==> src/rtl/fxp_mul_pipe_pkg.sv <==
// Shared fixed-point definitions: rounding modes and Q-format width helpers,
// also used by the downstream accumulator.
package fxp_mul_pipe_pkg;

  typedef enum logic {
    TRUNC = 1'b0,
    RNE   = 1'b1
  } rnd_mode_e;

  function automatic int unsigned prod_wl(input int unsigned wl_a, input int unsigned wl_b);
    return wl_a + wl_b;
  endfunction

  function automatic int unsigned prod_scale(input int unsigned scale_a,
                                             input int unsigned scale_b);
    return scale_a + scale_b;
  endfunction

  // Number of fraction LSBs dropped when narrowing scale_in to scale_out.
  function automatic int unsigned drop_count(input int unsigned scale_in,
                                             input int unsigned scale_out);
    return (scale_in > scale_out) ? scale_in - scale_out : 0;
  endfunction

endpackage

==> src/rtl/fxp_round_sat.sv <==
// Combinational Q-format conversion: guard/sticky round-to-nearest-even (or
// truncation) when narrowing, left shift when widening, then unsigned saturation.
module fxp_round_sat
  import fxp_mul_pipe_pkg::*;
#(
  parameter int unsigned wl_in     = 32,
  parameter int unsigned scale_in  = 16,
  parameter int unsigned wl_out    = 32,
  parameter int unsigned scale_out = 5,
  parameter rnd_mode_e   mode      = RNE
) (
  input  logic [wl_in-1:0]  data_in,
  output logic [wl_out-1:0] data_out,
  output logic              ovf
);

  localparam int unsigned Drop  = drop_count(scale_in, scale_out);
  localparam int unsigned Shift = (scale_out > scale_in) ? scale_out - scale_in : 0;
  // Wide enough to hold any shifted or rounded value plus the bits above wl_out.
  localparam int unsigned Ww    = wl_in + Shift + wl_out + 1;

  logic [Ww-1:0] scaled;

  if (Drop > 0) begin : g_round
    localparam logic [wl_in-1:0] StickyMask = {wl_in{1'b1}} >> (wl_in - Drop + 1);
    logic [wl_in-1:0] kept;
    logic             guard;
    logic             sticky;
    logic             round_up;

    assign kept     = data_in >> Drop;
    assign guard    = data_in[Drop-1];
    assign sticky   = |(data_in & StickyMask);
    assign round_up = (mode == RNE) && guard && (sticky || kept[0]);
    // A rounding carry can push the value past wl_out; caught by ovf below.
    assign scaled   = Ww'(kept) + Ww'(round_up);
  end else begin : g_shift
    assign scaled = Ww'(data_in) << Shift;
  end

  assign ovf      = |(scaled >> wl_out);
  assign data_out = ovf ? {wl_out{1'b1}} : scaled[wl_out-1:0];

endmodule

==> src/rtl/fxp_mul_pipe.sv <==
// Three-stage unsigned fixed-point multiplier (operands, full product, converted
// result) with valid/ready on both sides; out_data/out_ovf read 0 when not valid.
module fxp_mul_pipe
  import fxp_mul_pipe_pkg::*;
#(
  parameter int unsigned wl_a      = 16,
  parameter int unsigned scale_a   = 8,
  parameter int unsigned wl_b      = 16,
  parameter int unsigned scale_b   = 8,
  parameter int unsigned wl_out    = 32,
  parameter int unsigned scale_out = 5
) (
  input  logic              clk,
  input  logic              rst,
  input  logic [wl_a-1:0]   in_a,
  input  logic [wl_b-1:0]   in_b,
  input  logic              in_valid,
  output logic              in_ready,
  output logic [wl_out-1:0] out_data,
  output logic              out_ovf,
  output logic              out_valid,
  input  logic              out_ready
);

  localparam int unsigned Pw = prod_wl(wl_a, wl_b);
  localparam int unsigned Ps = prod_scale(scale_a, scale_b);

  logic              v1_q, v2_q, v3_q;
  logic [wl_a-1:0]   a1_q;
  logic [wl_b-1:0]   b1_q;
  logic [Pw-1:0]     p2_q;
  logic [wl_out-1:0] d3_q;
  logic              o3_q;
  logic              load1, load2, load3;
  logic [wl_out-1:0] rs_data;
  logic              rs_ovf;

  // A stage loads when empty or when its contents move on this cycle.
  assign load3    = !v3_q || out_ready;
  assign load2    = !v2_q || load3;
  assign load1    = !v1_q || load2;
  assign in_ready = load1;

  fxp_round_sat #(
    .wl_in    (Pw),
    .scale_in (Ps),
    .wl_out   (wl_out),
    .scale_out(scale_out),
    .mode     (RNE)
  ) u_round_sat (
    .data_in (p2_q),
    .data_out(rs_data),
    .ovf     (rs_ovf)
  );

  always_ff @(posedge clk) begin
    if (!rst) begin
      v1_q <= 1'b0;
      v2_q <= 1'b0;
      v3_q <= 1'b0;
      a1_q <= '0;
      b1_q <= '0;
      p2_q <= '0;
      d3_q <= '0;
      o3_q <= 1'b0;
    end else begin
      if (load1) begin
        v1_q <= in_valid;
        a1_q <= in_a;
        b1_q <= in_b;
      end
      if (load2) begin
        v2_q <= v1_q;
        p2_q <= Pw'(a1_q) * Pw'(b1_q);
      end
      // Bubbles load zeros so the idle output adds nothing downstream.
      if (load3) begin
        v3_q <= v2_q;
        d3_q <= v2_q ? rs_data : '0;
        o3_q <= v2_q && rs_ovf;
      end
    end
  end

  assign out_valid = v3_q;
  assign out_data  = d3_q;
  assign out_ovf   = o3_q;

endmodule

==> config.mk <==
export PLATFORM = ihp-sg13g2
export DESIGN_NAME = fxp_mul_pipe
export DESIGN_NICKNAME = d
export VERILOG_FILES = /design/src/rtl/fxp_mul_pipe_pkg.sv /design/src/rtl/fxp_round_sat.sv /design/src/rtl/fxp_mul_pipe.sv
export SDC_FILE = /design/constraint.sdc
export NUM_CORES = 1
export LEC_CHECK = 0
export BUFFER_PORTS_ARGS = -buffer_cell sg13g2_buf_1
export CAP_MARGIN = 15
export CELL_PAD_IN_SITES_DETAIL_PLACEMENT = 0
export CELL_PAD_IN_SITES_GLOBAL_PLACEMENT = 1
export CORE_MARGIN = 22
export CORE_UTILIZATION = 40
export DETAILED_ROUTE_END_ITERATION = 12
export GPL_TIMING_DRIVEN = 0
export MAX_ROUTING_LAYER = Metal4
export PLACE_DENSITY_LB_ADDON = 0.12
export SYNTH_ARGS = -nofsm -noshare
export SYNTH_HDL_FRONTEND = slang
export SYNTH_SLANG_ARGS = --single-unit
==> constraint.sdc <==
create_clock -name clk -period 4.1 [get_ports clk]
set_input_delay 0.82 -clock clk [delete_from_list [all_inputs] [get_ports clk]]
set_output_delay 0.82 -clock clk [all_outputs]
set_load 0.05 [all_outputs]
==> impl_metrics.yaml, run 1 <==
outcome:
  status: "complete, but fails checks"
  failed_checks: "max-fanout violations, negative setup slack"
sta:
  finalMaxSlewViolations: 0
  setup_violations: 2
  slew-limit-headroom_pct: 85.1
  fmax_mhz: 241
  rsz0062_at_grt: "true"
  drv_fanout: 1
  worst_pin_slew_ns: 0.373
  hold_viol: 0
  period_needed_ns: 4.15
  whs_ns: 0.297
  fin_worst_skew_ns: 0.00969
  min_period_over_period_pct: 101
  fin_ws_ns: -0.0529
worst_setup_path:
  path_buf_inv: 13
  worstRegToRegCells: 35
  worstReg2RegStart: "b1_q[9]"
  path_class: "flip-flop to flip-flop"
  crit_slowest_cell: "or4_1"
  critical_path.top_delay_family: "buffers and inverters"
  reg2reg_to: "p2_q[27]"
  end_kind: "flip-flop"
  reg2reg_slack_ns: -0.05
  critPathLaunchType: "flip-flop"
  crit_arrival_ns: 4.34
  cp_data_required_time_ns: 4.29
  path_max_fanout: 8
  max_stage_delay_ns: 0.25
route:
  route.detailed.drc: 0
  vias: 18992
  postRouteAntennaNets: 0
  wirelength_um: 87400
  viasPerCell: 6.02
  drt_iter0_drc: 1181
  routedWlPerCell_um: 27.7
  first_pass_iters: 5
global_route:
  antenna_found_initial: 0
  grt_pass1_vias: 18185
  grt_pass1_wl_um: 127000
  grt_usage_pct: 15.1
  grt_max_degree: 17
  gr-total-overflow: 0
logic_synthesis:
  synthSimpleGateAreaFrac_pct: 31.7
  synth_area_um2: 29900
  synth_comb_area_leader: "simple AND/OR/NAND/NOR gates"
  synth_common_cells: "nand2_1 (471), xnor2_1 (337), o21ai_1 (221), nor2_1 (197), a21oi_1 (171)"
  syn-instance-count: 2580
  ys_types: 39
  synth_largest_area_cell: "xnor2_1"
  synth.most_common_cell: "nand2_1"
  muxShareOfSynthArea_pct: 1.10
  synth_top_area_share_pct: 16.4
  yosys_register_bits: 89
  synth_ff_type: "dfrbpq_1"
  seq_area_frac_synth_pct: 14.6
  synth_area_leaders: "xnor2_1 (16%), dfrbpq_1 (15%), nand2_1 (11%), o21ai_1 (6.7%), xor2_1 (5.6%)"
  synth_xor_area_share_pct: 21.9
  synth_compound_area_share_pct: 18.8
  postSynthAreaPerCell_um2: 11.6
  synth_warnings: 1
cts:
  cts_max_level: 4
  root_buffer: "buf_8"
  cts_buffers: 17
  clk_latency_ns: 0.32
  cts_sinks: 89
  cts_tree: "built"
  cts_hold_buf: 0
  clkTransAtPathRegs_ns: 0.03
  clk_path_buf_depth: 2
floorplanning:
  io_pins: 71
  tap_cells: 0
  fp.dieArea_um2: 101000
  die_h_um: 317
  start_util_pct: 40.2
  die_w_um: 317
  num_rows: 72
  core_um2: 74300
finish:
  ff_latch_area_um2: 4370
  finalNetCount: 3187
  fillCellCount: 4710
  area_growth_pct: 22.3
  final_util_pct: 49.2
  layout-drive-gt1-share_pct: 12.3
  multi_input_area_um2: 22400
  antenna_cells: 0
placed_design:
  place.gp.congestion: 0.642
  dpl.hpwl_um: 70300
  numPortBuffers: 58
hold_path:
  hold_start: "p2_q[7]"
  min_to: "p2_q[7]"
  min_path_cells: 2
  min_path_type: "flip-flop to flip-flop"
job:
  maxCapViolCount: 0
power_and_ir_drop:
  peakVddDrop_mv: 6.45
  p_per_area_nw_per_um2: 114
  p_leak_nw: 2550
[worst reg2reg max path, delay by kind of cell, from the launching register on]
family          cells  stage delay [ns]
flops               1             0.19
simple gates        5             0.74
compound gates     10             0.91
xor+xnor            7             1.00
buf+inv            13             1.21
[repair_timing]
action                                  4_1_cts  5_1_grt
setup buffers                               168      141
endpoints found under the setup margin       18       15
resized for setup                           192      152
pin swaps                                   129      186
[how the worst max path moves through the flow]
stage | from | endpoint | slack (ns) | cells past startpoint
global route | b1_q[9] | p2_q[27] | -0.35 | 31
detailed placement | a1_q[7] | p2_q[30] | -1.20 | 32
global placement | a1_q[3] | p2_q[31] | -0.53 | 28
CTS | b1_q[9] | p2_q[30] | 0.0004 | 34
finish | b1_q[9] | p2_q[27] | -0.05 | 35
floorplan | a1_q[5] | p2_q[27] | 0.44 | 28
[layer usage]
layer   GRT usage [%]  vias up  wire, um
Metal1              -     9659         -
Metal2           24.4     8576     40400
Metal3           18.1      757     39200
Metal4           2.07        0      7850
Metal5              -        -         0
[registers in the layout (all words and copies together), names as in the netlist]
signal / flops
out_data: 22
v2_q: 1
a1_q: 16
out_valid: 1
v1_q: 1
b1_q: 16
p2_q: 32
[report_power, final]
group	internal (W)	total, W	switching (W)
Sequential	0.00129	0.00132	0.0000318
Combinational	0.000864	0.00191	0.00105
Clock	0.000591	0.000924	0.000331
[layout by cell type (no fill, tap or decap), types with 54 or more instances in the layout]
cell type  count
buf_1        466
nand2_1      437
xnor2_1      337
o21ai_1      221
nor2_1       190
a21oi_1      146
xor2_1       115
buf_2         99
tiehi         89
dfrbpq_1      83
and2_1        82
buf_8         79
a22oi_1       77
inv_1         69
nand3_1       59
or2_1         57
nand4_1       57
buf_4         54
[cell families after synthesis]
group / Yosys count
AO/OA/AOI/OAI: 559
XOR/XNOR: 452
buffers and inverters: 330
flip-flops: 89
multiplexers: 17
other: 2
AND/OR/NAND/NOR: 1131
[cell type report]
type | count | area share [%]
repair buffers | 473 | 12.7
plain buffers | 247 | 9.03
multi-input cells | 2159 | 61.2
inverters | 64 | 0.963
flip-flops and latches | 89 | 12.0
clock buffers | 17 | 2.05
clock inverters | 7 | 0.104
tie cells | 100 | 1.98
[per-stage QoR]
step           cell area, um^2  setup WS, ns  std cells  power (W)  setup TNS (ns)
2_1_floorplan            30600         0.443       2678    0.00254               0
5_1_grt                  36600        -0.347       3156    0.00440           -2.11
4_1_cts                  34800      0.000385       3038    0.00400               0
3_5_place_dp             31900         -1.20       2853    0.00291          -12.92
6_report                 36600       -0.0529       3156    0.00416         -0.0845
3_3_place_gp             31000        -0.530       2736    0.00284           -2.89
Power figures use the tool's default switching activity.
==> inputs of run 2 (changes only) <==
--- a/config.mk
+++ b/config.mk
@@ -10,9 +10,10 @@
 export CELL_PAD_IN_SITES_DETAIL_PLACEMENT = 0
 export CELL_PAD_IN_SITES_GLOBAL_PLACEMENT = 1
 export CORE_MARGIN = 22
-export CORE_UTILIZATION = 40
+export CORE_UTILIZATION = 44
 export DETAILED_ROUTE_END_ITERATION = 12
 export GPL_TIMING_DRIVEN = 0
+export HOLD_SLACK_MARGIN = 0.05
 export MAX_ROUTING_LAYER = Metal4
 export PLACE_DENSITY_LB_ADDON = 0.12
 export SYNTH_ARGS = -nofsm -noshare
==> run 2 against run 1 <==
  * The run still ends with max-fanout violations, negative setup slack unresolved
  * Non-clock buffer count down 4
  * Clock skew up 0.0029 ns
  * Sequential share of layout area barely moved
  * Sequential power barely moved
  * Register-to-register slack better by 0.03 ns
  * Critical path depth shrank 5
  * Critical endpoint is now p2_q[31]
  * Largest power group unchanged
  * Total power fell by 0.50%
  * Flip-flop and latch count stayed put
  * Hold slack improved by 0.0018 ns
  * Fmax grew 0.82%
  * Worst setup slack better by 0.034 ns
==> impl_metrics.yaml, run 2 (synthesized netlist as in run 1, its figures left out) <==
global_route:
  grt_usage_pct: 16.0
  grt_max_degree: 17
  grtUsagemetal4_pct: 1.42
  use_metal3_pct: 19.3
  grt_pass1_vias: 18064
  gr-total-overflow: 0
  top_usage_layer: "Metal2"
  use_metal2_pct: 26.5
  antenna_found_initial: 0
  grt_pass1_wl_um: 124000
sta:
  setup_violations: 2
  fmax_mhz: 243
  period_needed_ns: 4.12
  rsz0062_at_grt: "true"
  finalMaxSlewViolations: 0
  whs_ns: 0.299
  fin_setup_tns_ns: -0.0243
  fin_worst_skew_ns: 0.0126
  drv_fanout: 1
  min_period_over_period_pct: 100
  slew-limit-headroom_pct: 85.4
  fin_ws_ns: -0.0192
  hold_viol: 0
  worst_pin_slew_ns: 0.365
route:
  postRouteAntennaNets: 0
  vias: 19103
  drt_iter0_drc: 1293
  first_pass_iters: 7
  viasPerCell: 6.06
  wirelength_um: 85500
  routedWlPerCell_um: 27.1
  route.detailed.drc: 0
power_and_ir_drop:
  intPower_w: 0.00273
  clockPowerShare_pct: 22.2
  swShare_pct: 33.9
  seq_power_share_pct: 32.0
  peakVddDrop_mv: 5.78
  p_leak_nw: 2090
  p_comb_share_pct: 45.8
  p_sw_w: 0.00140
  p_per_area_nw_per_um2: 113
floorplanning:
  io_pins: 71
  die_h_um: 305
  fp.dieArea_um2: 92800
  die_w_um: 305
  start_util_pct: 44.7
  num_rows: 68
  tap_cells: 0
  core_um2: 66900
worst_setup_path:
  max_stage_delay_ns: 0.24
  end_kind: "flip-flop"
  path_class: "flip-flop to flip-flop"
  crit_slowest_cell: "xnor2_1"
  crit_arrival_ns: 4.31
  critPathLaunchType: "flip-flop"
  cp_data_required_time_ns: 4.29
  path_max_fanout: 8
placed_design:
  place_ws_ns: -1.15
  dpl.hpwl_um: 68300
  dp_cells: 2853
  numPortBuffers: 58
  place.gp.congestion: 0.618
finish:
  ff_latch_area_um2: 4370
  area_growth_pct: 22.5
  top_register: "p2_q"
  layout_commonest_cell: "buf_1"
  finalNetCount: 3183
  antenna_cells: 0
  final_cell_mix: "buf_1 (473), nand2_1 (427), xnor2_1 (337)"
  layout-drive-gt1-share_pct: 12.0
  largest_reg_flops: 32
  multi_input_area_um2: 22400
  fin_cells: 3152
  fillCellCount: 4069
job:
  maxCapViolCount: 0
cts:
  cts_sinks: 89
  cts_tree: "built"
  clk_latency_ns: 0.32
  clkTransAtPathRegs_ns: 0.04
  cts_hold_buf: 0
  cts_buffers: 17
  root_buffer: "buf_8"
  cts_max_level: 4
  clk_path_buf_depth: 2
hold_path:
  min_path_type: "flip-flop to flip-flop"
outcome:
  status: "complete, but fails checks"
  failed_checks: "max-fanout violations, negative setup slack"
## run 2: cell types whose count changed in the layout (fill, tap and decap cells not counted), moves of 3 or more
cell / previous run / this run
buf_16: 39 / 42
buf_1: 466 / 473
buf_2: 99 / 84
buf_4: 54 / 57
nand2_2: 42 / 52
nand2_1: 437 / 427
## run 2: worst max-delay path: cells and delay by family (launching register included)
kind / cells / cell delay (ns)
XOR/XNOR: 6 / 1.12
multiplexers: 1 / 0.17
flip-flops: 1 / 0.17
buffers and inverters: 8 / 0.93
AO/OA/AOI/OAI: 10 / 0.96
AND/OR/NAND/NOR: 5 / 0.64
## run 2: final cells by class
type                       count  share of cell area (%)
inverter                      64                   0.951
sequential                    89                    11.9
timing repair buffer         466                    12.7
clock buffer                  17                    2.05
multi-input combinational   2159                    61.2
buffer                       250                    9.11
clock inverter                 7                   0.104
tie                          100                    1.98
## run 2: per-stage QoR
stage	power, W	instance area, um^2	util [%]
2_1_floorplan	0.00254	30600	-
3_3_place_gp	0.00283	31000	46.4
3_5_place_dp	0.00290	31900	47.7
4_1_cts	0.00397	34700	51.8
5_1_grt	0.00437	36600	54.8
6_report	0.00413	36600	54.8
## run 2: path summary, 6_finish.rpt
| kind | from | endpoint | slack [ns] | cells after the start |
|---|---|---|---|---|
| setup / recovery | a1_q[0] | p2_q[31] | -0.02 | 30 |
| hold / removal | p2_q[0] | p2_q[0] | 0.30 | 2 |
| setup reg to reg | a1_q[0] | p2_q[31] | -0.02 | 30 |
| hold reg to reg | p2_q[0] | p2_q[0] | 0.30 | 2 |
## run 2: metal layers
metal / routed length [um] / part of all wire, %
Metal2: 40100 / 47
Metal4: 7060 / 8.2
Metal5: 0 / 0
Metal3: 38400 / 45
## run 2: what timing repair did
action / CTS / global route
resized for setup: 173 / 181
endpoints found under the setup margin: 18 / 13
pin swaps: 118 / 192
setup buffers: 168 / 135
## run 2: power by group through the flow
| stage | Combinational (W) | Sequential (W) | Clock, W |
|---|---|---|---|
| after floorplan | 0.00121 | 0.00133 | 0 |
| after global placement | 0.00150 | 0.00133 | 0 |
| after detailed placement | 0.00157 | 0.00133 | 0 |
| after CTS | 0.00171 | 0.00132 | 0.000944 |
| after global routing | 0.00206 | 0.00133 | 0.000978 |
| final | 0.00189 | 0.00132 | 0.000919 |
==> inputs of run 3 (changes only) <==
--- a/config.mk
+++ b/config.mk
@@ -5,6 +5,7 @@
 export SDC_FILE = /design/constraint.sdc
 export NUM_CORES = 1
 export LEC_CHECK = 0
+export ABC_CLOCK_PERIOD_IN_PS = 3600
 export BUFFER_PORTS_ARGS = -buffer_cell sg13g2_buf_1
 export CAP_MARGIN = 15
 export CELL_PAD_IN_SITES_DETAIL_PLACEMENT = 0
==> constraint.sdc (replaced) <==
create_clock -name clk -period 3.6 [get_ports clk]
set_input_delay 0.72 -clock clk [delete_from_list [all_inputs] [get_ports clk]]
set_output_delay 0.72 -clock clk [all_outputs]
set_load 0.05 [all_outputs]
==> run 3 against run 2 <==
  * The run still ends with max-fanout violations, negative setup slack unresolved
  * Count of clock-buffer cells in the layout stayed put
  * Sequential power is 14% higher
  * Cell count is 5.2% higher
  * Sequential share of layout area is 0.46 points lower
  * Clock skew hardly changed
  * Die area stayed put
  * Critical path type unchanged
==> impl_metrics.yaml, run 3 (synthesized netlist as in run 1, its figures left out) <==
power_and_ir_drop:
  clockPowerShare_pct: 21.1
  peakVddDrop_mv: 5.00
  swShare_pct: 33.8
  p_per_area_nw_per_um2: 128
  p_sw_w: 0.00166
  seq_power_share_pct: 30.7
  p_leak_nw: 2020
  p_comb_share_pct: 48.2
  intPower_w: 0.00324
  totalPowerFinal_w: 0.00490
route:
  route.detailed.drc: 0
  wl_metal3_um: 39100
  metal2_length_um: 41200
  routedWlPerCell_um: 26.7
  drt_iter0_drc: 1415
  wirelength_um: 88600
  wl_metal4_um: 8330
  vias: 19866
  first_pass_iters: 5
  postRouteAntennaNets: 0
  viasPerCell: 5.99
sta:
  fin_ws_ns: -0.623
  worst_pin_slew_ns: 0.340
  slew-limit-headroom_pct: 86.4
  fin_worst_skew_ns: 0.0127
  whs_ns: 0.298
  period_needed_ns: 4.22
  finalMaxSlewViolations: 0
  drv_fanout: 1
  setup_violations: 18
  hold_viol: 0
  min_period_over_period_pct: 117
  rsz0062_at_grt: "true"
  fmax_mhz: 237
global_route:
  grt_usage_pct: 16.7
  gr-total-overflow: 0
  grt_max_degree: 17
  grt_pass1_wl_um: 130000
  grt_pass1_vias: 19000
  antenna_found_initial: 0
floorplanning:
  tap_cells: 0
  die_w_um: 305
  num_rows: 68
  die_h_um: 305
  core_um2: 66900
  fp.dieArea_um2: 92800
  io_pins: 71
  start_util_pct: 44.7
finish:
  final_cell_mix: "buf_1 (608), nand2_1 (428), xnor2_1 (337)"
  layout_commonest_cell: "buf_1"
  multi_input_area_um2: 22500
  finalNetCount: 3347
  fillCellCount: 3979
  antenna_cells: 0
  fin_cells: 3316
  top_register: "p2_q"
  area_growth_pct: 27.5
  ff_latch_area_um2: 4380
  final_util_pct: 57.0
  largest_reg_flops: 32
  layout-drive-gt1-share_pct: 13.0
worst_setup_path:
  path_buf_inv: 9
  critical_path.top_delay_family: "compound AO/OA/AOI/OAI gates"
  crit_end: "p2_q[31]"
  crit_slowest_cell: "xnor2_1"
  reg2reg_to: "p2_q[31]"
  end_kind: "flip-flop"
  crit_cells: 31
  path_max_fanout: 8
  reg2reg_slack_ns: -0.62
  critPathLaunch: "b1_q[11]"
  cp_data_required_time_ns: 3.80
  critPathLaunchType: "flip-flop"
  max_stage_delay_ns: 0.26
  worstReg2RegStart: "b1_q[11]"
  path_class: "flip-flop to flip-flop"
  worstRegToRegCells: 31
  crit_arrival_ns: 4.42
cts:
  clk_path_buf_depth: 2
  root_buffer: "buf_8"
  cts_sinks: 89
  cts_buffers: 17
  clk_latency_ns: 0.32
  clkTransAtPathRegs_ns: 0.04
  cts_hold_buf: 0
  cts_max_level: 4
  cts_tree: "built"
outcome:
  status: "complete, but fails checks"
  failed_checks: "max-fanout violations, negative setup slack"
placed_design:
  dpl.hpwl_um: 68000
  dp_cells: 2853
  numPortBuffers: 58
  place.gp.congestion: 0.613
hold_path:
  min_path_type: "flip-flop to flip-flop"
job:
  maxCapViolCount: 0
## run 3: worst min-delay path by stage
stage	cells after the start	to	from
detailed placement	2	p2_q[7]	p2_q[7]
floorplan	2	p2_q[9]	p2_q[9]
global placement	2	p2_q[6]	p2_q[6]
finish	2	p2_q[2]	p2_q[2]
global route	2	p2_q[0]	p2_q[0]
CTS	2	p2_q[7]	p2_q[7]
## run 3: worst reg2reg max path: cells and delay by family, from the launching register on
kind                      cells  stage delay [ns]
buffers and inverters         9             0.92
AOI/OAI and AO/OA            10             1.11
and+or+nand+nor               5             0.74
muxes                         1             0.16
xor gates and xnor gates      6             1.02
DFF                           1             0.19
## run 3: layout make-up
class,count,area share (%)
Buffer,245,8.87
Clock buffer,17,1.97
Clock inverter,7,0.0999
Inverter,64,0.933
Multi-Input combinational cell,2159,59.0
Sequential cell,89,11.5
Tie cell,100,1.90
Timing Repair Buffer,635,15.8
## run 3: what timing repair did
item                                    in CTS  in global routing
resized for setup                          296                110
setup buffers                              374                138
endpoints found under the setup margin      22                 22
pin swaps                                  206                174
## run 3: power by group through the flow
| stage | Clock, W | Sequential (W) | Combinational (W) |
|---|---|---|---|
| global route | 0.00110 | 0.00151 | 0.00257 |
| global placement | 0 | 0.00151 | 0.00172 |
| floorplan | 0 | 0.00151 | 0.00139 |
| detailed placement | 0 | 0.00151 | 0.00179 |
| finish | 0.00103 | 0.00150 | 0.00236 |
| CTS | 0.00106 | 0.00150 | 0.00219 |
## run 3: metal layers
| metal | share of wire (%) | vias up | GRT usage, % |
|---|---|---|---|
| Metal2 | 46 | 8936 | 28.1 |
| Metal1 | - | 9969 | - |
| Metal5 | 0 | - | - |
| Metal4 | 9.4 | 0 | 1.42 |
| Metal3 | 44 | 961 | 19.7 |
## run 3: stage by stage
step | setup WS, ns | TNS (ns) | cell area, um^2
after floorplan | 0.00170 | 0 | 30600
after global placement | -0.904 | -8.61 | 31100
after detailed placement | -1.68 | -21.56 | 31900
after CTS | -0.429 | -3.50 | 36900
after global routing | -0.897 | -10.40 | 38100
final | -0.623 | -5.80 | 38100
